File: config.mk
export PLATFORM = asap7
export DESIGN_NAME = svn_scan_ctrl
export DESIGN_NICKNAME = d
export VERILOG_FILES = /design/src/rtl/svn_scan_ctrl.sv
export SDC_FILE = /design/constraint.sdc
export NUM_CORES = 1
export LEC_CHECK = 0
export BUFFER_PORTS_ARGS = -buffer_cell BUFx2_ASAP7_75t_R
export CAP_MARGIN = 10
export CORE_ASPECT_RATIO = 2
export CORE_UTILIZATION = 30
export CORNER = BC
export DETAILED_ROUTE_END_ITERATION = 6
export SLEW_MARGIN = 20
export SYNTH_ARGS = -nofsm -noshare
export SYNTH_HDL_FRONTEND = slang
export SYNTH_SLANG_ARGS = --single-unit
File: constraint.sdc
# times in ps, capacitances in fF
create_clock -name clk -period 890 [get_ports clk]
set_input_delay 133.5 -clock clk [delete_from_list [all_inputs] [get_ports clk]]
set_output_delay 133.5 -clock clk [all_outputs]
set_load 0.5 [all_outputs]
File: src/rtl/svn_scan_ctrl.sv
// svn_scan_ctrl: time-multiplexed hex display scanner.
// Drives one shared seven-segment decoder and an active-low anode bus. Each
// digit slot starts with a blanking interval, then lights one anode. Display
// data is double-buffered and swapped only at the end of a full scan frame.
module svn_scan_ctrl #(
   parameter int N_DIG     = 8,
   parameter int DIV       = 100000,
   parameter int BLANK_CYC = 16
) (
   input  logic               clk,
   input  logic               sys_rst,
   input  logic               en,
   input  logic               wr_en,
   input  logic [4*N_DIG-1:0] wr_data,
   input  logic [N_DIG-1:0]   dp_in,
   input  logic [N_DIG-1:0]   dig_en,
   input  logic               lz_sup,
   output logic [3:0]         hex_out,
   output logic               dp_n,
   output logic [N_DIG-1:0]   AN,
   output logic               frame_done
);

   localparam int CW = (DIV > 1) ? $clog2(DIV) : 1;
   localparam int IW = (N_DIG > 1) ? $clog2(N_DIG) : 1;

   typedef enum logic {BLANK, SHOW} state_t;

   state_t             state;
   logic [CW-1:0]      cnt;
   logic [IW-1:0]      idx;
   logic [N_DIG-1:0]   an_sel;
   logic [4*N_DIG-1:0] pend_data, act_data, act_data_nxt;
   logic [N_DIG-1:0]   pend_dp, act_dp, act_dp_nxt;
   logic               pend;

   logic               slot_end, blank_end, last_dig, boundary, upper_zero;
   logic [IW-1:0]      idx_nxt;
   logic [N_DIG-1:0]   show_an;

   // Slot/frame decode, next active buffer and the anode pattern for this slot
   always_comb begin
      slot_end  = (cnt == CW'(DIV - 1));
      blank_end = (cnt == CW'(BLANK_CYC - 1));
      last_dig  = (idx == IW'(N_DIG - 1));
      boundary  = en && slot_end && last_dig;
      idx_nxt   = idx;
      if (slot_end)
         idx_nxt = last_dig ? '0 : idx + IW'(1);

      // A write landing on the boundary bypasses the pending buffer
      act_data_nxt = act_data;
      act_dp_nxt   = act_dp;
      if (boundary) begin
         if (wr_en) begin
            act_data_nxt = wr_data;
            act_dp_nxt   = dp_in;
         end else if (pend) begin
            act_data_nxt = pend_data;
            act_dp_nxt   = pend_dp;
         end
      end

      upper_zero = 1'b1;
      for (int unsigned i = 0; i < N_DIG; i++) begin
         if ((IW'(i) >= idx) && (act_data[4*i +: 4] != 4'h0))
            upper_zero = 1'b0;
      end

      show_an = '1;
      if (dig_en[idx] && !(lz_sup && (idx != '0) && upper_zero))
         show_an = ~(N_DIG'(1) << idx);
   end

   // Prescaler, digit index, blank/show FSM, buffers and registered outputs
   always_ff @(posedge clk or posedge sys_rst) begin
      if (sys_rst) begin
         state      <= BLANK;
         cnt        <= '0;
         idx        <= '0;
         an_sel     <= '1;
         AN         <= '1;
         hex_out    <= '0;
         dp_n       <= 1'b1;
         frame_done <= 1'b0;
         pend       <= 1'b0;
         pend_data  <= '0;
         pend_dp    <= '0;
         act_data   <= '0;
         act_dp     <= '0;
      end else begin
         frame_done <= boundary;
         act_data   <= act_data_nxt;
         act_dp     <= act_dp_nxt;
         if (boundary) begin
            pend <= 1'b0;
         end else if (wr_en) begin
            pend      <= 1'b1;
            pend_data <= wr_data;
            pend_dp   <= dp_in;
         end

         if (!en) begin
            AN <= '1;
         end else if (slot_end) begin
            cnt     <= '0;
            idx     <= idx_nxt;
            state   <= BLANK;
            AN      <= '1;
            hex_out <= act_data_nxt[4*idx_nxt +: 4];
            dp_n    <= ~act_dp_nxt[idx_nxt];
         end else begin
            cnt <= cnt + CW'(1);
            if (blank_end) begin
               state  <= SHOW;
               AN     <= show_an;
               an_sel <= show_an;
            end else if (state == SHOW) begin
               // Re-drives the pattern latched at SHOW entry after a pause
               AN <= an_sel;
            end
         end
      end
   end

endmodule

# --- Word-level counts from Yosys, hierarchy flattened ---
# Index checks and enable logic that the tools add are counted.
classes:
  mux: 30
  order_cmp: 9
  reduce_logical: 28
  add_sub_neg: 2
  bitwise_logic: 4
  n_shift: 2
  eq_ne: 4
ops:
  columns: ["operator", "n"]
  rows:
  - ["32-bit 2-to-1 mux", 3]
  - ["8-bit 2-to-1 mux", 8]
  - ["4-bit nonzero test", 8]
  - ["32-bit by 6-bit indexed part select with 4-bit output", 1]
  - ["17-bit by 1-bit adder with 17-bit output (second input constant)", 1]
  - ["17-bit == test (second input constant)", 1]
  - ["17-bit by 4-bit == test with 1-bit output (second input constant)", 1]
  - ["17-bit 2-to-1 mux", 1]
  - ["1-bit 2-to-1 mux", 14]
  - ["1-bit logical AND", 12]
  - ["3-bit >= comparator (first input constant)", 3]
  - ["3-bit by 4-bit < comparator with 1-bit output (second input constant)", 2]
  - ["8-bit NOT", 1]
  - ["1-bit by 3-bit left shift with 8-bit output (first input constant)", 1]
  - ["1-bit binary-select mux with 3-bit select", 2]
  - ["1-bit by 3-bit >= comparator with 1-bit output (first input constant)", 2]
  - ["2-bit by 3-bit >= comparator with 1-bit output (first input constant)", 2]
  - ["3-bit 2-to-1 mux", 2]
  - ["2-bit AND reduction", 3]
  - ["4-bit by 1-bit != test with 1-bit output (second input constant)", 1]
  - ["2-bit nonzero test", 2]
  - ["3-bit by 1-bit adder with 3-bit output (second input constant)", 1]
  - ["3-bit == test (second input constant)", 1]
  - ["1-bit NOT", 3]
  - ["3 further kinds", 3]
word_totals:
  regBits: 124
  wordCells: 92
  out_inout_bits: 14

# --- Depth between registers and ports, before layout ---
# Gate-level depths: netlist (run 1).
logic_depth:
  depth_word: 17
  ltp_mapped: 12
  depth_no_buf: 8

# --- Worst setup path after synthesis (run 1) ---
# No wires, ideal clock.
synth_path:
  path_kind: "input to register"
  startpoint: "input port en"
  endpoint: "register dp_n"
  t_arrival_ps: 338.1
  slack_ps: 537.0
  cell_stages: 12
  setup_ps: 14.9
  n_path_buf: 4
  cell_sequence: "BUFx3 INVx2 NOR2x1 AND3x1 BUFx3 AND2x2 BUFx3 BUFx3 AO21x1 OR3x1 NAND3x1 AO221x1"
synth_between:
  elab_chain_len: 6
  word_cells_on_any_way: 7
synth_rtl:
  columns: ["item", "line", "text"]
  rows:
  - ["start: declaration", "12", "input logic en,"]
  - ["1-bit logical AND (2 in series)", "46", "boundary = en && slot_end && last_dig;"]
  - ["8-bit 2-to-1 mux", "54", "if (boundary) begin"]
  - ["via act_dp_nxt[0]", "34", "logic [N_DIG-1:0] pend_dp, act_dp, act_dp_nxt;"]
  - ["1-bit binary-select mux with 3-bit select", "111", "dp_n <= ~act_dp_nxt[idx_nxt];"]
  - ["1-bit 2-to-1 mux (implied by the code)", "111", null]
  - ["1-bit NOT", "111", null]
  - ["end signal: assignment", "111", null]
  - ["end: declaration", "19", "output logic dp_n,"]
# The timed path passes the listed nets, and every way through them passes these cells. The select of a mux whose other input is x is not followed.
# A chain may end at the register's enable or synchronous reset.

# --- Worst setup path in the final report (run 1) ---
layout_path:
  startpoint: "input port wr_en"
  endpoint: "register hex_out[3]"
layout_between:
  elab_chain_len: 3
layout_rtl:
  columns: ["item", "line", "text"]
  rows:
  - ["start: declaration", "13", "input logic wr_en,"]
  - ["32-bit 2-to-1 mux", "55", "if (wr_en) begin"]
  - ["32-bit 2-to-1 mux", "54", null]
  - ["via act_data_nxt[23]", "33", "logic [4*N_DIG-1:0] pend_data, act_data, act_data_nxt;"]
  - ["32-bit by 6-bit indexed part select with 4-bit output", "110", "hex_out <= act_data_nxt[4*idx_nxt +: 4];"]
  - ["end signal: assignment", "110", null]
  - ["end: declaration", "18", "output logic [3:0] hex_out,"]
# The timed path passes the listed nets, and every way through them passes these cells.

==> results summary, run 1 <==
The run finished with clean final reports. The number of design rule violations left after detail routing came out at 0. The post-detailed-route wirelength per cell is 2.118 um. The die height is 27.12 um.

The final route contains 6429 vias. The share of the clock period used by the worst path after layout is 0.4790. The TritonCTS buffer count is 17. The pin count of the biggest net entering global routing is 85. The number of pins exceeding their max-slew limit in the final report came out at 0. The worst-case IR drop observed on VDD is 0.001567 V. The finished layout cell area is 114.6 um2. The die extent in x is 14.56 um. The top achievable clock speed came out at 2346 MHz. The total power after layout came out at 0.6062 mW.

Setup repair after global routing left no endpoint under its margin. The repair_antennas step left the layout with diodes totalling 0. TritonCTS built the clock tree. The area growth from synthesis to final layout came out at 21.10%. The filler cell count in the final layout is 1501. Buffers inserted to repair hold after CTS numbered 0. The sum of routed wire segments on M2 came out at 730 um. The number of cells in the finished layout apart from fillers came out at 999. The total count of hold-check failures in the final report came out at 0. In this run the number of H-tree levels came out at 4.

The number of cells after detailed placement came out at 969. For this run, the post-layout net count is 857. The endpoint arrival time on the critical path came out at 474 ps. The number of ports placed on the die boundary came out at 67. The root buffer cell is BUFx8_ASAP7_75t_R. The netlist area before placement came out at 94.65 um2.

The smallest clock period supported by the final layout is computed as 426.3 ps. The worst setup path is launched from a primary input. The setup skew after layout came out at 8.475 ps. The count of cell types in the netlist came out at 35.

Before antenna repair, the detailed router went through 3 iterations. The clock transition at the register clock pins on the worst setup and hold paths after CTS is 9 ps. The number of buffers added on ports came out at 66. The transition time at the pin with the least slew margin is 230.9 ps. The number of sinks handled by clock tree synthesis came out at 124.

Once placement finished, the instance area stood at 107.5 um2. The routability congestion estimate came out at 0.5716. The via count of the first global-routing pass came to 6075. The combined global-route utilization of all metal layers is 0.06684.

The worst slew margin relative to its limit came out at 0.2784. For this run, the number of Yosys warnings is 1. The number of register bits inferred by synthesis came out at 124. The share of the yosys chip area belonging to registers is 0.4966. The final count of negative-setup-slack endpoints came out at 0. The count of cells resized by post-cts repair is 0. The critical path class is primary input to register. The power density over the cells is 5288 nW/um2.

The ratio of routed vias to standard cells is 6.435. The overall die area came out at 394.9 um2. The highest layer used for signal routing is M5. The per-instance average area after synthesis came out at 0.1502 um2.

In the final timing run, aggregate negative setup slack is 0 ps. Clock latency on the worst-skew pair, taken at its later pin, is 63 ps. The initial utilization of the core area, before any placement, comes to 0.3042. The number of nets still failing antenna checks after routing is 0.

In the final layout, the share of cells above drive strength 1 is 0.2859. The area occupied by registers is 47.01 um2. The cell count after synthesis is 630.

The routed length on M3 came out at 1.194 mm. The required time at the worst-slack endpoint came out at 937 ps. The wire length on M4 is 125 um.

The master of the slowest instance on the critical path is AND4x2_ASAP7_75t_R. The multi-input combinational cell area is 41.54 um2. The first global-routing pass estimated 3.264 mm of wire.

The portion of synthesized cell area occupied by the leading cell type came out at 0.4966. The min-delay analysis places its worst path in the category register to register. The most area-hungry cell type in the Yosys netlist is DFFASRHQNx1_ASAP7_75t_R. The buffer depth of the longest clock path is 2. The placeable core region came out at 311.2 um2. After synthesis, the cell types taking the most area are DFFASRHQNx1_ASAP7_75t_R, AO21x1_ASAP7_75t_R, AO22x1_ASAP7_75t_R. Traced cell by cell, the critical path runs through BUFx2 > BUFx3 > OA21x2 > AND4x2 > NOR2x1 > AO21x1 > OR2x2 > AO33x2 > AO221x1. The site row count came out at 92. The worst setup path is captured at a register.

The maximum fanout encountered on the critical timing path is 84. The highest cell delay on the worst timing path came out at 79 ps. The buffer count from post-CTS setup fixing came out at 0. The half-perimeter wire length of the detailed placement result came out at 1.523 mm. The leakage power came out at 59.35 nW. The total grt overflow is 0. The worst-case hold slack is 38.80 ps. In this run, the number of DRC markers left after iteration 0 of detailed routing was 152.

The total wire length came out at 2.116 mm. The count of max-cap constraint violations came out at 0.
==> metrics by stage <==
step / setup slack (ps) / util
3_3_place_gp: 429.9 / 0.3453
2_1_floorplan: 415.2 / -
6_report: 463.7 / 0.3683
5_1_grt: 463.7 / 0.3683
3_5_place_dp: 430.5 / 0.3453
4_1_cts: 487.8 / 0.3683
==> flip-flops by register name, indices dropped and copies added, names as in the netlist <==
signal,flops
AN,8
pend_dp,8
frame_done,1
cnt,17
idx,3
an_sel,8
state,1
pend,1
act_data,32
act_dp,8
pend_data,32
hex_out,4
dp_n,1
==> power breakdown <==
| part | leakage [nW] | internal [mW] | switching, mW |
|---|---|---|---|
| logic | 36.9 | 0.0376 | 0.0339 |
| clock network | 6.96 | 0.219 | 0.0981 |
| registers | 15.5 | 0.200 | 0.0170 |
| total | 59.3 | 0.457 | 0.149 |
==> placed cells by master, fill, tap and decap left out, drive strengths merged <==
cell type  netlist  layout
AO22            41      41
AO21            79      79
AND2            16      16
OA21            51      51
NAND3            1       1
OR3             14      14
AO221            5       5
OAI22            8       8
AND4            10      10
TIEHI            1     124
OA22             5       5
OAI21           10      10
OR5              1       1
XNOR2            8       8
DFFASRHQN      124     124
NOR2            54      54
OR2             26      26
XOR2             8       8
AO33             4       4
NAND2           16      16
AND5             4       4
NOR3             2       2
OR4              7       7
OA211           12      12
INV             69      73
AND3             8       8
AOI21            9       9
BUF             37      95
==> worst max-delay path, delay by kind of cell <==
family	cells	cell delay [ps]
buffers and inverters	2	63
and+or+nand+nor	3	118
AOI/OAI and AO/OA	4	106
==> cell type report <==
class / count / share of cell area
sequential: 124 / 0.4101
multi-input combinational: 399 / 0.3624
clock buffer: 26 / 0.05978
tie: 124 / 0.04732
tap: 184 / 0.04681
timing repair buffer: 69 / 0.04426
inverter: 69 / 0.02671
clock inverter: 4 / 0.002671
==> final timing paths <==
| check | to | slack [ps] | cells past startpoint | startpoint |
|---|---|---|---|---|
| worst min register to register | AN[3] | 39 | 1 | AN[3] |
| max in group asynchronous | dp_n | 607 | 3 | sys_rst |
| worst max-delay path | hex_out[3] | 464 | 9 | wr_en |
| worst max register to register | pend_data[31] | 494 | 7 | cnt[0] |
| min in group asynchronous | act_data[29] | 108 | 2 | sys_rst |
| worst min-delay path | AN[3] | 39 | 1 | AN[3] |
==> logic make-up after synthesis <==
family / Yosys count / synth area share
flops: 124 / 0.4966
other cells: 1 / 0.0004621
buf+inv: 106 / 0.06408
compound gates: 224 / 0.2569
simple gates: 159 / 0.1548
xor+xnor: 16 / 0.02711
==> synth_stat cells <==
| cell type | count |
|---|---|
| OAI22x1_ASAP7_75t_R | 8 |
| OA22x2_ASAP7_75t_R | 5 |
| NOR3x1_ASAP7_75t_R | 2 |
| INVx2_ASAP7_75t_R | 1 |
| OR3x1_ASAP7_75t_R | 14 |
| BUFx2_ASAP7_75t_R | 26 |
| NOR2x1_ASAP7_75t_R | 53 |
| AND4x2_ASAP7_75t_R | 1 |
| XNOR2x2_ASAP7_75t_R | 8 |
| NOR2x2_ASAP7_75t_R | 1 |
| OR4x1_ASAP7_75t_R | 7 |
| OAI21x1_ASAP7_75t_R | 10 |
| XOR2x2_ASAP7_75t_R | 8 |
| BUFx3_ASAP7_75t_R | 7 |
| AO21x1_ASAP7_75t_R | 79 |
| AO221x1_ASAP7_75t_R | 5 |
| AO22x1_ASAP7_75t_R | 41 |
| AND2x2_ASAP7_75t_R | 15 |
| BUFx6f_ASAP7_75t_R | 2 |
| AND5x1_ASAP7_75t_R | 4 |
| OR2x2_ASAP7_75t_R | 26 |
| DFFASRHQNx1_ASAP7_75t_R | 124 |
| AND4x1_ASAP7_75t_R | 9 |
| OA21x2_ASAP7_75t_R | 51 |
| NAND3x1_ASAP7_75t_R | 1 |
| BUFx4f_ASAP7_75t_R | 2 |
| INVx1_ASAP7_75t_R | 68 |
| AND2x4_ASAP7_75t_R | 1 |
| AO33x2_ASAP7_75t_R | 4 |
| AOI21x1_ASAP7_75t_R | 9 |
| AND3x1_ASAP7_75t_R | 8 |
| TIEHIx1_ASAP7_75t_R | 1 |
| OR5x1_ASAP7_75t_R | 1 |
| NAND2x1_ASAP7_75t_R | 16 |
| OA211x2_ASAP7_75t_R | 12 |
==> routing by layer <==
metal  global-route usage  vias to the layer above
M1                      -                     2402
M2                 0.1285                     3722
M3                 0.1514                      255
M4                0.01903                       50
M5                0.02424                        0
M6                      0                        0
M7                      0                        -
Note: power is estimated with default switching activity, not from simulation.
==> run 2, diff against run 1 <==
clock period = 450 ps   (was 890 ps; I/O delays follow)
==> run 2 against run 1 <==
Against the previous run:
- cell count grew 0.70%
- critical endpoint unchanged
- wire length grew 2.1%
- global-route usage grew 0.17 points
- largest power group unchanged
- first-iteration DRC count shrank 8.6%
- combinational power grew 100%
- final area grew 1.1%
- total power grew 100%
- worst hold slack lost 17 ps
- clock skew shrank 0.84 ps
- critical path type is now register to register
- critical path depth shrank 1
==> results summary, run 2 (synthesized netlist as in run 1, its figures left out) <==
The clock latency reported for the late side of the worst-skew pair is 61 ps (about the same). The tightest min-delay check is of the primary input to register type. The proportion of total power due to net switching was 0.2447 (-0.001132).

The site row count is 92 (unchanged). The H-tree depth reported by CTS is 4 (unchanged). The total count of hold-check failures in the final report was 0 (unchanged). The initial cell density of the core is 0.3042 (unchanged). The buffer depth of the longest clock path came out at 2 (unchanged). The wire length of the first global-routing pass was 3.309 mm (+1.4%).

The design internal power is 0.9194 mW (+100%). The number of sinks handled by clock tree synthesis is 124 (unchanged). The maximum resistive drop on vdd came out at 0.003158 V (+100%). The overall die area is 394.9 um2 (unchanged). The number of cells after detailed placement is 975 (+0.62%). The via count of the routed design is 6426 (-0.047%).

The worst-case hold slack is 21.94 ps (-16.86 ps). The power density over the cells is 10510 nW/um2 (+99%). The top achievable clock speed is 3054 MHz. The count of max-cap constraint violations came out at 0 (unchanged). The placeable core region is 311.2 um2 (unchanged). The via count of the first global-routing pass came out at 5955 (-2.0%). The number of buffers added on ports is 66 (unchanged). The ratio of routed vias to standard cells came out at 6.388 (-0.74%). The global-route track usage on M4 came out at 0.02014 (+0.001108). The post-layout utilization of the core came out at 0.3723 (+0.003982). CTS placed an instance of BUFx8_ASAP7_75t_R at the clock tree root.

The DRC violation total after the first TritonRoute iteration is 139 (-8.6%). Relative to the synthesized area, the layout overhead comes to 22.41%. The die height is 27.12 um (unchanged). The endpoint arrival time on the critical path is 369 ps (-105 ps). The final count of negative-setup-slack endpoints is 0 (unchanged). The total wire length is 2.161 mm (+2.1%). The worst setup path is launched from a register. The clock transition at the register clock pins on the worst setup and hold paths after CTS is 10 ps (about the same). After layout, the minimum clock period comes to 327.4 ps.

In this run the most used layer during global routing was M3. The half-perimeter wire length of the detailed placement result came out at 1.598 mm (+5.0%). Setup repair after global routing left no endpoint under its margin. The setup skew after layout came out at 7.631 ps (-0.8434 ps). The number of design rule violations left after detail routing was 0 (unchanged).

The combined global-route utilization of all metal layers was 0.06856 (+0.001719). The number of cells in the finished layout apart from fillers is 1006 (+0.70%). The die extent in x came out at 14.56 um (unchanged). The switching component of the power came out at 0.2980 mW (+100%). The setup path with the least slack is of type register to register. The relative contribution of combinational cells to total power came out at 0.119 (about the same).

The share of the clock period used by the worst path after layout is 0.7276. The required time at the worst-slack endpoint is 492 ps (-446 ps). The number of inserted diodes is 0 (unchanged). The transition time at the pin with the least slew margin is 163.3 ps (-67.61 ps). In the layout the commonest cells are DFFASRHQNx1_ASAP7_75t_R, TIEHIx1_ASAP7_75t_R, AO21x1_ASAP7_75t_R. The worst setup path is captured at a register. The total power after layout came out at 1.217 mW (+100%). The fraction of M2 tracks used by global routing came out at 0.1349 (+0.006450). The filler cell count in the final layout came out at 1499 (-0.13%).

The worst slew margin relative to its limit is 0.4897 (+0.2113). The pin count of the biggest net entering global routing was 83 (-2.4%). The share of final-layout standard cells stronger than drive strength 1 came out at 0.2920 (+0.006081). The total grt overflow came out at 0 (unchanged). The buffer count from post-CTS setup fixing is 0 (unchanged). The number of nets still failing antenna checks after routing was 0 (unchanged). The maximum fanout encountered on the critical timing path came out at 38 (-55%). The number of pins exceeding their max-slew limit in the final report came out at 0 (unchanged). The global-route M3 utilization came to 0.1537 (+0.002260).

The fraction of power consumed by sequential logic is 0.352 (-0.007). The flow ran to the end, and the final reports show no timing, DRC or antenna violations. The post-layout net count came out at 863 (+0.70%). The total iterations of the first detailed-routing run is 5 (+2). The leakage power came to 60.63 nW (+2.2%). The number of hold-repair buffers added at the cts stage came out at 0 (unchanged). The share of total power in the clock network came out at 0.529 (+0.006).

The post-detailed-route wirelength per cell came to 2.148 um (+1.4%). The count of cells resized by post-cts repair came to 0 (unchanged). The routability congestion estimate is 0.5891 (+3.1%).

The sum of negative setup slack is 0 ps (unchanged). The TritonCTS buffer count is 17 (unchanged). The largest registers in the layout are act_data x32, pend_data x32, cnt x17. The number of ports placed on the die boundary came out at 67 (unchanged). The clock tree from TritonCTS is done.
==> run 2: changes by cell type in the layout (fill, tap and decap cells not counted), sizes merged <==
cell / delta
BUF: +8
INV: -1
==> run 2: per-stage QoR <==
step | area [um2] | setup WS, ps
5_1_grt | 115.9 | 113.2
2_1_floorplan | 100.0 | 41.20
4_1_cts | 115.9 | 122.7
6_report | 115.9 | 122.6
3_5_place_dp | 108.5 | 123.3
3_3_place_gp | 107.9 | 126.8
==> run 2: metal layers <==
| metal | vias up | wire (um) |
|---|---|---|
| M5 | 0 | 61 |
| M7 | - | 0 |
| M6 | 0 | 0 |
| M2 | 3696 | 765 |
| M4 | 39 | 125 |
| M1 | 2415 | - |
| M3 | 276 | 1208 |
==> run 2: final timing paths <==
path	slack, ps	startpoint	to	depth (start not counted)
worst max-delay path	123	cnt[0]	hex_out[3]	8
worst min-delay path	22	wr_data[4]	pend_data[4]	2
worst max register to register	123	cnt[0]	hex_out[3]	8
worst min register to register	39	AN[6]	AN[6]	1
max in group asynchronous	329	sys_rst	pend_data[21]	4
min in group asynchronous	24	sys_rst	hex_out[2]	2
==> run 2: layout make-up <==
cell class	instances	area, um2	share of cell area
repair buffers	75	6.124	0.05285
tie cells	124	5.424	0.04681
multi-input cells	399	41.54	0.3585
clock inverters	3	0.2333	0.002013
inverters	69	3.062	0.02643
well taps	184	5.365	0.04631
flip-flops and latches	124	47.01	0.4057
clock buffers	28	7.115	0.06141
==> run 2: power by group through the flow <==
stage / combinational, mW / clock (mW) / sequential [mW]
6_report: 0.145 / 0.644 / 0.429
5_1_grt: 0.152 / 0.666 / 0.431
4_1_cts: 0.145 / 0.650 / 0.429
3_5_place_dp: 0.144 / 0 / 0.435
3_3_place_gp: 0.142 / 0 / 0.435
2_1_floorplan: 0.119 / 0 / 0.435
==> run 2: critical path, cell delays in order, from the launching register on <==
cell and delay, ps:
DFFASRHQNx1_ASAP7_75t_R 55, OR4x1_ASAP7_75t_R 42, NOR2x1_ASAP7_75t_R 18, AND3x1_ASAP7_75t_R 39
AND2x2_ASAP7_75t_R 60, AO21x1_ASAP7_75t_R 25, OA22x2_ASAP7_75t_R 18, OA211x2_ASAP7_75t_R 19
AO221x1_ASAP7_75t_R 17
==> run 3, diff against run 2 <==
ABC_AREA = 1   (was not set)
clock period = 340 ps   (was 450 ps; I/O delays follow)
==> run 3 against run 2 <==
Against the previous run:
- clock skew down 1.8 ps
- sequential share of layout area down 8.2 points
- total power up 28%
- core utilization down 1.3 points
- synthesized area up 30%
- critical path depth up 1
- first-iteration DRC count down 21%
- synthesized cell count up 33%
- clock power up 27%
- combinational power up 59%
- sequential power up 20%
- cell count up 24%
- critical path type unchanged
==> results summary, run 3 <==
The finished layout cell area is 145.3 um2 (+25%). The number of register bits inferred by synthesis came out at 124 (unchanged). The buffer depth of the longest clock path came out at 2 (unchanged). The post-layout net count came out at 1075 (+25%). The share of the yosys chip area belonging to registers is 0.3821 (-0.1145). The worst-case hold slack is 3.813 ps (-18.13 ps). The worst register-to-register path ends at hex_out[1].

The cell depth of the worst min-delay path was 2 (unchanged). The number of buffers added on ports came out at 66 (unchanged). The number of hold-repair buffers added at the cts stage is 0 (unchanged). The per-instance average area after synthesis came out at 0.1470 um2 (-2.2%). The count of max-cap constraint violations is 0 (unchanged).

TritonCTS built the clock tree. The number of cells in the finished layout apart from fillers came out at 1245 (+24%). The root buffer cell chosen for the clock tree is BUFx8_ASAP7_75t_R. The xor and xnor fraction of the mapped netlist area came out at 0.01564 (-0.01147). The DRC violation total after the first TritonRoute iteration came out at 110 (-21%). The total wire length is 2.725 mm (+26%). The filler cell count in the final layout is 1898 (+27%). The routability congestion estimate is 0.5689 (-3.4%). The count of yosys warnings during synthesis came to 1 (unchanged). Sorting the synthesized cells by how often they occur yields DFFASRHQNx1_ASAP7_75t_R, AO21x1_ASAP7_75t_R, NOR2x1_ASAP7_75t_R. The largest registers in the layout are act_data x32, pend_data x32, cnt x17. The largest family of logic cells by synthesized area is simple AND/OR/NAND/NOR gates.

By area the synthesized netlist is led by DFFASRHQNx1_ASAP7_75t_R, AO21x1_ASAP7_75t_R, NAND3x2_ASAP7_75t_R. Compared with the post-synthesis result, the final layout area differs by 18.12%. The total grt overflow is 0 (unchanged). Walking the worst path, the cells encountered are NOR2x2 > NAND2x2 > NOR3x2 > BUFx6f > NAND3x2 > NAND3x1 > AOI21x1 > OAI21x1 > NAND3x1.

The final count of negative-setup-slack endpoints was 0 (unchanged). The placeable core region came out at 404.2 um2 (+30%). The share of synthesized registers carrying an async set or reset is 1.000 (unchanged). The most area-hungry cell type in the Yosys netlist is DFFASRHQNx1_ASAP7_75t_R. The portion of synthesized cell area occupied by the leading cell type is 0.3821 (-0.1145). The worst slew margin relative to its limit came out at 0.3686 (-0.1211). The TritonCTS buffer count is 17 (unchanged). The wire length of the first global-routing pass was 4.200 mm (+27%).

The critical path in this run is classified as register to register. The multi-input combinational cell area was 68.61 um2 (+65%). The nature of the critical path endpoint is a register. The length in cells of the worst reg-to-reg path is 9 (+1). The site row count came out at 105 (+14%). The critical path startpoint category is a register. The run finished with clean final reports. The startpoint of the worst-slack reg-to-reg timing path is idx[0].

The library cells used most frequently in the layout, excluding fill and tap cells, are DFFASRHQNx1_ASAP7_75t_R, TIEHIx1_ASAP7_75t_R, AO21x1_ASAP7_75t_R. Among all flip-flop cells after synthesis, the most frequent one is DFFASRHQNx1_ASAP7_75t_R. Setup repair after global routing left no endpoint under its margin. The complex-gate fraction of the synthesized area came out at 0.2070 (-0.04989). The share of total power in the clock network came out at 0.525 (-0.004). The leakage power is 81.24 nW (+34%). The die height was 30.64 um (+13%).

The most numerous cell type found on the critical path is NAND3x1_ASAP7_75t_R. The transition time at the pin with the least slew margin is 202.1 ps (+38.75 ps). The overall die area came out at 500.0 um2 (+27%). The relative contribution of combinational cells to total power came to 0.147 (+0.028). The share of final-layout standard cells stronger than drive strength 1 is 0.2725 (-0.01951). The ratio of routed vias to standard cells came to 6.365 (-0.36%).

The total iterations of the first detailed-routing run was 6 (+1). The maximum fanout encountered on the critical timing path is 11 (-71%). The arithmetic-cell share of the synthesized area counting full adders, half adders and majority gates was 0 (unchanged). The total count of hold-check failures in the final report came out at 0 (unchanged). The cell area after placement is 137.9 um2 (+27%). The number of sinks handled by clock tree synthesis is 124 (unchanged). The hold-critical path endpoint is pend_dp[3].

The half-perimeter wire length of the detailed placement result came out at 2.108 mm (+32%). The number of cells after detailed placement is 1213 (+24%). The worst path setup slack after routing is 43.99 ps (-78.60 ps). The synthesized-area fraction occupied by and/or/nand/nor cells is 0.3350 (+0.1802).

The count of cells resized by post-cts repair came out at 0 (unchanged). The design internal power is 1.091 mW (+19%). The final period demand of the worst path is 296.0 ps (-31.40 ps). The number of design rule violations left after detail routing is 0 (unchanged). The most common cell in the synthesized netlist is DFFASRHQNx1_ASAP7_75t_R. The share of the clock period used by the worst path after layout is 0.8706 (+0.1430). The switching component of the power is 0.4723 mW (+58%). The number of nets still failing antenna checks after routing came out at 0 (unchanged).

The sum of negative setup slack came out at 0 ps (unchanged). The startpoint identified for the worst hold timing path is dp_in[3]. The power density over the cells is 10760 nW/um2 (+2.4%).

On the critical path, the stage with the largest delay is an instance of DFFASRHQNx1_ASAP7_75t_R. The total power after layout is 1.564 mW (+28%). The number of inserted diodes came out at 0 (unchanged).

The required time at the worst-slack endpoint came out at 383 ps (-108 ps). The via count of the first global-routing pass was 7520 (+26%). The clock latency reported for the late side of the worst-skew pair is 61 ps (about the same). The netlist area before placement is 123.0 um2 (+30%). The proportion of total power due to net switching came out at 0.3020 (+0.05730).

The pin count of the biggest net entering global routing is 50 (-40%). The number of pins exceeding their max-slew limit in the final report came out at 0 (unchanged). The die extent in x is 16.32 um (+12%).

The buffer count from post-CTS setup fixing is 0 (unchanged). The initial cell density of the core is 0.3044 (about the same). The highest cell delay on the worst timing path is 62 ps (+2 ps). The count of cell types in the netlist is 35 (unchanged). The via count of the routed design came out at 7924 (+23%). The number of ports placed on the die boundary is 67 (unchanged).

The combined global-route utilization of all metal layers is 0.06852 (about the same). The maximum resistive drop on vdd came out at 0.004491 V (+42%). The endpoint arrival time on the critical path came out at 339 ps (-30 ps). The cell count after synthesis came out at 837 (+33%). The post-layout utilization of the core is 0.3596 (-0.01277). The class of the tightest hold or removal check is primary input to register. The setup skew after layout came to 5.869 ps (-1.762 ps). The post-placement worst setup slack came out at 51.01 ps (-72.32 ps). The H-tree depth reported by CTS is 4 (unchanged). The post-detailed-route wirelength per cell came out at 2.189 um (+1.9%). The area occupied by registers was 47.01 um2 (unchanged). The top achievable clock speed came out at 3378 MHz (+11%). The clock transition at the register clock pins on the worst setup and hold paths after CTS came out at 11 ps (+2 ps). The register-to-register path setup slack is 44 ps (-79 ps). The fraction of power consumed by sequential logic came out at 0.328 (-0.024).
run 3: layout make-up:
type,instances,share of cell area
well taps,210,0.04214
repair buffers,92,0.05398
flip-flops and latches,124,0.3235
clock inverters,13,0.01154
inverters,62,0.01966
clock buffers,19,0.03973
tie cells,124,0.03732
multi-input cells,601,0.4722
run 3: worst max-delay path: cells and delay by family (launching register included):
kind,cells,cell delay (ps)
AND/OR/NAND/NOR,6,145
AO/OA/AOI/OAI,2,24
buffers and inverters,1,33
flip-flops,1,62
run 3: per-layer routing:
metal / wire [um] / part of all wire / GRT usage / vias up
M7: 0 / 0 / 0 / -
M6: 0 / 0 / 0 / 0
M5: 68 / 0.025 / 0.02152 / 0
M4: 143 / 0.052 / 0.01454 / 47
M3: 1559 / 0.57 / 0.1591 / 272
M2: 954 / 0.35 / 0.1342 / 4592
M1: - / - / - / 3013
run 3: cells by family after synthesis:
logic type	after synthesis
and+or+nand+nor	342
other	1
DFF	124
buffers and inverters	111
AOI/OAI and AO/OA	247
xor gates and xnor gates	12
run 3: worst max-delay path by stage:
stage                             to  startpoint  slack [ps]  cells after the start
after floorplan                AN[7]      cnt[4]          97                     11
after global placement    hex_out[1]      idx[0]          54                      9
after detailed placement  hex_out[1]      idx[0]          51                      9
after CTS                 hex_out[1]      idx[0]          47                      9
after global routing      hex_out[1]      idx[0]          32                      9
final                     hex_out[1]      idx[0]          44                      9
run 3: power groups by stage:
| stage | Clock [mW] | Sequential [mW] | Combinational, mW |
|---|---|---|---|
| after floorplan | 0 | 0.519 | 0.193 |
| after global placement | 0 | 0.521 | 0.228 |
| after detailed placement | 0 | 0.521 | 0.229 |
| after CTS | 0.833 | 0.513 | 0.230 |
| after global routing | 0.853 | 0.514 | 0.241 |
| final | 0.821 | 0.513 | 0.230 |
